**config.mk**
```make
export PLATFORM = asap7
export DESIGN_NAME = addr_seq_gen
export DESIGN_NICKNAME = d
export VERILOG_FILES = /design/src/rtl/addr_seq_gen.sv
export SDC_FILE = /design/constraint.sdc
export NUM_CORES = 1
export LEC_CHECK = 0
export BUFFER_PORTS_ARGS = -buffer_cell BUFx2_ASAP7_75t_R
export CAP_MARGIN = 30
export CORE_UTILIZATION = 28
export CORNER = WC
export DETAILED_ROUTE_END_ITERATION = 6
export SLEW_MARGIN = 20
export SYNTH_ARGS = -nofsm -noshare
export SYNTH_HDL_FRONTEND = slang
export SYNTH_SLANG_ARGS = --single-unit
```
**constraint.sdc**
```tcl
# times in ps, capacitances in fF
create_clock -name tick -period 421 [get_ports tick]
set_clock_uncertainty 20 [all_clocks]
set_input_delay 42.1 -clock tick [delete_from_list [all_inputs] [get_ports tick]]
set_output_delay 42.1 -clock tick [all_outputs]
set_load 10 [all_outputs]
```
**src/rtl/addr_seq_gen.sv**
```systemverilog
// Register/bit address sequencer for serial register-file sweeps.
// Walks {rg_a, bit_a} up or down across a NUM_RG x BITS_PER_RG space, with optional wrap.
module addr_seq_gen #(
  parameter int NUM_RG      = 16,
  parameter int BITS_PER_RG = 4,
  parameter int RG_W        = (NUM_RG > 1) ? $clog2(NUM_RG) : 1,
  parameter int BIT_W       = (BITS_PER_RG > 1) ? $clog2(BITS_PER_RG) : 1
) (
  input  logic             tick,
  input  logic             clr,
  input  logic             start,
  input  logic             en,
  input  logic             dir,
  input  logic             wrap_md,
  input  logic             ld,
  input  logic [RG_W-1:0]  ld_rg,
  input  logic [BIT_W-1:0] ld_bit,
  output logic [RG_W-1:0]  rg_a,
  output logic [BIT_W-1:0] bit_a,
  output logic             busy,
  output logic             done,
  output logic             wrap_p,
  output logic             last
);

  typedef enum logic [1:0] {
    S_IDLE,
    S_RUN,
    S_DONE
  } state_t;

  localparam logic [RG_W-1:0]  RG_MAX  = RG_W'(NUM_RG - 1);
  localparam logic [BIT_W-1:0] BIT_MAX = BIT_W'(BITS_PER_RG - 1);

  state_t            state_q, state_d;
  logic [RG_W-1:0]   rg_d, rg_start, rg_term, ld_rg_c;
  logic [BIT_W-1:0]  bit_d, bit_start, bit_term, ld_bit_c;
  logic              wrap_d;

  // Start and terminal are opposite corners of the address space, chosen by dir.
  always_comb begin
    rg_start  = dir ? RG_MAX  : '0;
    bit_start = dir ? BIT_MAX : '0;
    rg_term   = dir ? '0 : RG_MAX;
    bit_term  = dir ? '0 : BIT_MAX;
    ld_rg_c   = (ld_rg  > RG_MAX)  ? RG_MAX  : ld_rg;
    ld_bit_c  = (ld_bit > BIT_MAX) ? BIT_MAX : ld_bit;
  end

  assign last = (rg_a == rg_term) && (bit_a == bit_term);
  assign busy = (state_q == S_RUN);
  assign done = (state_q == S_DONE);

  always_comb begin
    state_d = state_q;
    rg_d    = rg_a;
    bit_d   = bit_a;
    wrap_d  = 1'b0;
    if (start && state_q != S_RUN) begin
      state_d = S_RUN;
      rg_d    = rg_start;
      bit_d   = bit_start;
    end else if (ld) begin
      rg_d  = ld_rg_c;
      bit_d = ld_bit_c;
    end else if (state_q == S_RUN && en) begin
      if (last) begin
        if (wrap_md) begin
          rg_d   = rg_start;
          bit_d  = bit_start;
          wrap_d = 1'b1;
        end else begin
          state_d = S_DONE;
        end
      end else if (!dir) begin
        if (bit_a == BIT_MAX) begin
          bit_d = '0;
          rg_d  = rg_a + RG_W'(1);
        end else begin
          bit_d = bit_a + BIT_W'(1);
        end
      end else begin
        // Borrow into the previous register when the bit index underflows.
        if (bit_a == '0) begin
          bit_d = BIT_MAX;
          rg_d  = rg_a - RG_W'(1);
        end else begin
          bit_d = bit_a - BIT_W'(1);
        end
      end
    end
  end

  always_ff @(posedge tick) begin
    if (clr) begin
      state_q <= S_IDLE;
      rg_a    <= '0;
      bit_a   <= '0;
      wrap_p  <= 1'b0;
    end else begin
      state_q <= state_d;
      rg_a    <= rg_d;
      bit_a   <= bit_d;
      wrap_p  <= wrap_d;
    end
  end

endmodule

```
; Word-level counts from Yosys, hierarchy flattened
; Index checks and enable logic that the tools add are counted.
[totals]
out_inout_bits = 10
reg_bits = 9
word_cells = 63
[classes]
reduce_logical = 14
n_eq_ne = 10
muxes = 26
n_bitwise = 4
add_sub_neg = 4
[op_table]
columns = operator, count
row1 = 4-bit 2-to-1 mux, 10
row2 = 2-bit 2-to-1 mux, 10
row3 = 4-bit AND reduction, 3
row4 = 1-bit 2-to-1 mux, 6
row5 = 2-bit by 1-bit inequality test with 1-bit output (second input constant), 3
row6 = 5-bit by 1-bit inequality test with 1-bit output (second input constant), 1
row7 = 5-bit nonzero test, 1
row8 = 5-bit OR reduction, 1
row9 = 4-bit by 1-bit adder with 4-bit output (second input constant), 1
row10 = 2-bit == test (second input constant), 2
row11 = 4-bit == test, 1
row12 = 4-bit by 3-bit inequality test with 1-bit output (second input constant), 1
row13 = 1-bit NOT, 4
row14 = 2-bit nonzero test, 2
row15 = 4-bit by 1-bit subtractor with 4-bit output (second input constant), 1
row16 = 1-bit logical AND, 3
row17 = 3-bit nonzero test, 1
row18 = 2-bit by 1-bit adder with 2-bit output (second input constant), 1
row19 = 2-bit by 1-bit == test with 1-bit output (second input constant), 1
row20 = 2-bit == test, 1
row21 = 2-bit zero test, 1
row22 = 2-bit AND reduction, 1
row23 = 2-bit OR reduction, 1
row24 = 2-bit by 1-bit subtractor with 2-bit output (second input constant), 1

; Logic depth before layout (Yosys ltp)
[depth]
word_depth = 7
ltp_mapped = 8
depth_no_buf = 6

; Least setup slack after synthesis
; Ideal clock, no wire load.
[synth_timing]
path_kind = reg2reg
start = register bit_a[0]
end = register rg_a[2]
arrival_ps = 394.1
slack_ps = -20.0
setup_ps = 26.9
path_stages_with_launch = 8
n_path_buf = 2
cell_sequence = DFFHQNx1 > BUFx3 > INVx1 > AO21x1 > OA211x2 > NOR2x1 > OA211x2 > BUFx6f
[synth_between]
elab_chain_len = 6
[synth_rtl]
columns = item, line
row1 = "start, declared", 19  ; output logic [BIT_W-1:0] bit_a,
row2 = "start signal, assigned", 103  ; bit_a <= bit_d;
row3 = 2-bit == test, 50  ; assign last = (rg_a == rg_term) && (bit_a == bit_term);
row4 = 1-bit logical AND, 50
row5 = 4-bit 2-to-1 mux, 67  ; if (last) begin
row6 = 4-bit 2-to-1 mux, 66  ; end else if (state_q == S_RUN && en) begin
row7 = 4-bit 2-to-1 mux, 63  ; end else if (ld) begin
row8 = 4-bit 2-to-1 mux, 59  ; if (start && state_q != S_RUN) begin
row9 = "end signal, assigned", 102  ; rg_a <= rg_d;
row10 = "end, declared", 18  ; output logic [RG_W-1:0] rg_a,
; Parallel ways exist; a longest one is shown, timed or not. The select of a mux whose other input is x is not followed.
; A chain may end at the register's enable or synchronous reset.

; Worst setup path after layout
[layout_timing]
start = register bit_a[0]
end = output port last
[layout_between]
elab_chain_len = 2
[layout_rtl]
columns = item, line
row1 = 2-bit == test, 50
row2 = 1-bit logical AND, 50
row3 = "end, declared", 23  ; output logic last
; No other way between the ends.

==> reports/metrics.cfg <==
[setup_path]
required_ps=359
end_kind=output pin
arrival_ps=339
r2r_cells=7
r2r-end=rg_a[1]
rr_startpoint=rg_a[2]
crit_fanout=4
rrSetupSlack_ps=23
critPathKind=reg -> out
startpoint_type=flop

[yosys]
synthTopCellsByArea=DFFHQNx1, AO21x1, OA211x2
yosysUniqueCellTypes=27
synth_top_area_cell=DFFHQNx1
synthCells=99
synthesis.area_sq_um=11.72
synth_fp_nets=113
synth.avg_cell_area_sq_um=0.1184
synth-seq-cells=9
ys.warnings.count=1
yosysSeqAreaShare_pct=22.39
synth.top_cell.area_share_pct=22.39

[clock_network]
clk_latency_ps=57
cts_tree=done
numCtsBuffers=3
htree_num_levels=1
cts.sinks=9
root_buffer=BUFx2
path_clk_slew_ps=30
clk_path_buf_depth=2

[routing]
via_count=1037
drtAntennaViolNets=0
wire_per_inst_microns=1.452
dr.pass1.iters=3
drt_iter0_markers=10
drc_errors=0
totalWireLength_microns=270
via_per_inst=5.575

[timing]
hold_viol=0
whs_ps=10.28
max_freq_mhz=2494
fin_crit_ps=401.0
worst_slack_ps=19.98
slew_violations=0
max_slew.worst_pin.slew_ps=103.9
fin_tns_setup_ps=0
rsz0062_at_grt=false
setup_viol=0
finalCritPeriodShare_pct=95.25
maxSlewHeadroom_pct=67.52

[floorplanning]
core_sq_um=39.91
die_y_microns=8.470
rows=23
die_x_microns=8.470
boundaryPins=23
start_util_pct=29.37
die_area_sq_um=71.74

[finish]
utilization_pct=40.26
syn_to_final_growth_pct=37.07
nNetsFinal=155
drive_gt1_share_pct=54.29
diodes=0

[power]
ir_drop_mv=1.163
power_mw=0.07909
power.leakage_nw=182.0
p_per_area_nw_per_um2=4923

[place]
io_buffers=22
post-dp-hpwl_microns=212.6
place_ws_ps=14.80
gp_congestion=0.4821

[hold_path]
min_path_type=in -> reg
min_from=clr
hold-path-cell-count=3
min_to=bit_a[0]

[global_route]
grt_overflow_total=0
grt_pass1_wl_microns=438
grt_pass1_vias=995
track_usage_pct=4.939
grt_max_degree=10

[status]
outcome=finished, final reports clean

[job]
max-cap-violations=0

through the flow:
step | cells | area [sq um]
floorplan | 99 | 11.80
global placement | 170 | 14.77
detailed placement | 170 | 14.77
CTS | 182 | 15.67
global route | 186 | 16.07
finish | 186 | 16.07
worst max-delay path: stages (launching register included):
cell and delay, ps:
DFFHQNx1 94, BUFx2 46, NOR3x1 23, AO21x1 41, AND2x4 32, BUFx3 44
cells by family after synthesis:
group / synth area share [%]
xor+xnor: 5.473
flops: 22.39
fa+ha+maj: 1.741
compound gates: 31.09
buf+inv: 9.826
simple gates: 29.48
cell usage after synthesis:
cell type	count
AND2x2	7
AND3x1	4
AND4x1	1
AND5x1	2
AO21x1	8
AO221x1	1
AOI21x1	4
BUFx2	1
BUFx3	3
BUFx6f	2
DFFHQNx1	9
FAx1	1
INVx1	12
NAND2x1	3
NAND3x1	1
NOR2x1	3
NOR3x1	3
OA211x2	6
OA21x2	5
OA222x2	1
OA31x2	1
OAI21x1	5
OAI22x1	1
OR2x2	4
OR3x1	5
OR4x1	2
XNOR2x2	4
layer usage:
metal  GRT usage, %  vias to the layer above  routed length [microns]
M6                0                        0                        0
M5            1.953                        0                        6
M3            8.800                       67                      117
M4            1.501                        5                       36
M1                -                      428                        -
M2            11.89                      537                      109
M7                0                        -                        0
worst max-delay path by stage:
stage	from	to	slack [ps]	cells past startpoint
floorplan	rg_a[0]	rg_a[2]	-8	6
global placement	rg_a[0]	rg_a[3]	17	5
detailed placement	rg_a[0]	rg_a[3]	15	5
CTS	rg_a[1]	last	2	4
global route	bit_a[0]	last	6	5
finish	bit_a[0]	last	20	5
cells in the final DEF (no fill, tap or decap):
cell type | synthesis | final
AND2x2 | 7 | 6
AND2x4 | 0 | 1
AND3x1 | 4 | 4
AND4x1 | 1 | 1
AND5x1 | 2 | 2
AO21x1 | 8 | 8
AO221x1 | 1 | 1
AOI21x1 | 4 | 4
BUFx2 | 1 | 42
BUFx3 | 3 | 4
BUFx6f | 2 | 1
DFFHQNx1 | 9 | 9
FAx1 | 1 | 1
INVx1 | 12 | 11
INVx2 | 0 | 1
NAND2x1 | 3 | 3
NAND3x1 | 1 | 1
NOR2x1 | 3 | 3
NOR3x1 | 3 | 3
OA211x2 | 6 | 6
OA21x2 | 5 | 5
OA222x2 | 1 | 1
OA31x2 | 1 | 1
OAI21x1 | 5 | 5
OAI22x1 | 1 | 1
OR2x2 | 4 | 4
OR3x1 | 5 | 5
OR4x1 | 2 | 2
XNOR2x2 | 4 | 4
flip-flops by register name, indices dropped and copies added (netlist names):
signal	flops
wrap_p	1
state_q	2
bit_a	2
rg_a	4
timing repair:
action | in CTS | in global routing
gates cloned | 0 | 0
resized for setup | 0 | 1
setup buffers | 6 | 4
hold endpoints to repair | 3 | 0
setup endpoints to repair | 1 | 1
hold buffers | 2 | 0
cell type report:
cell class	instances	area, sq um
clock buffers	4	0.2916
fillers	221	23.84
repair buffers	43	3.266
flip-flops and latches	9	2.624
inverters	12	0.5395
multi-input cells	72	8.004
well taps	46	1.341
report_power, final:
part,internal [mW],switching (mW)
combinational,0.0187,0.0215
clock,0.00747,0.00723
sequential,0.0222,0.00179
total,0.0484,0.0305
Note: power is estimated with default switching activity, not from simulation.
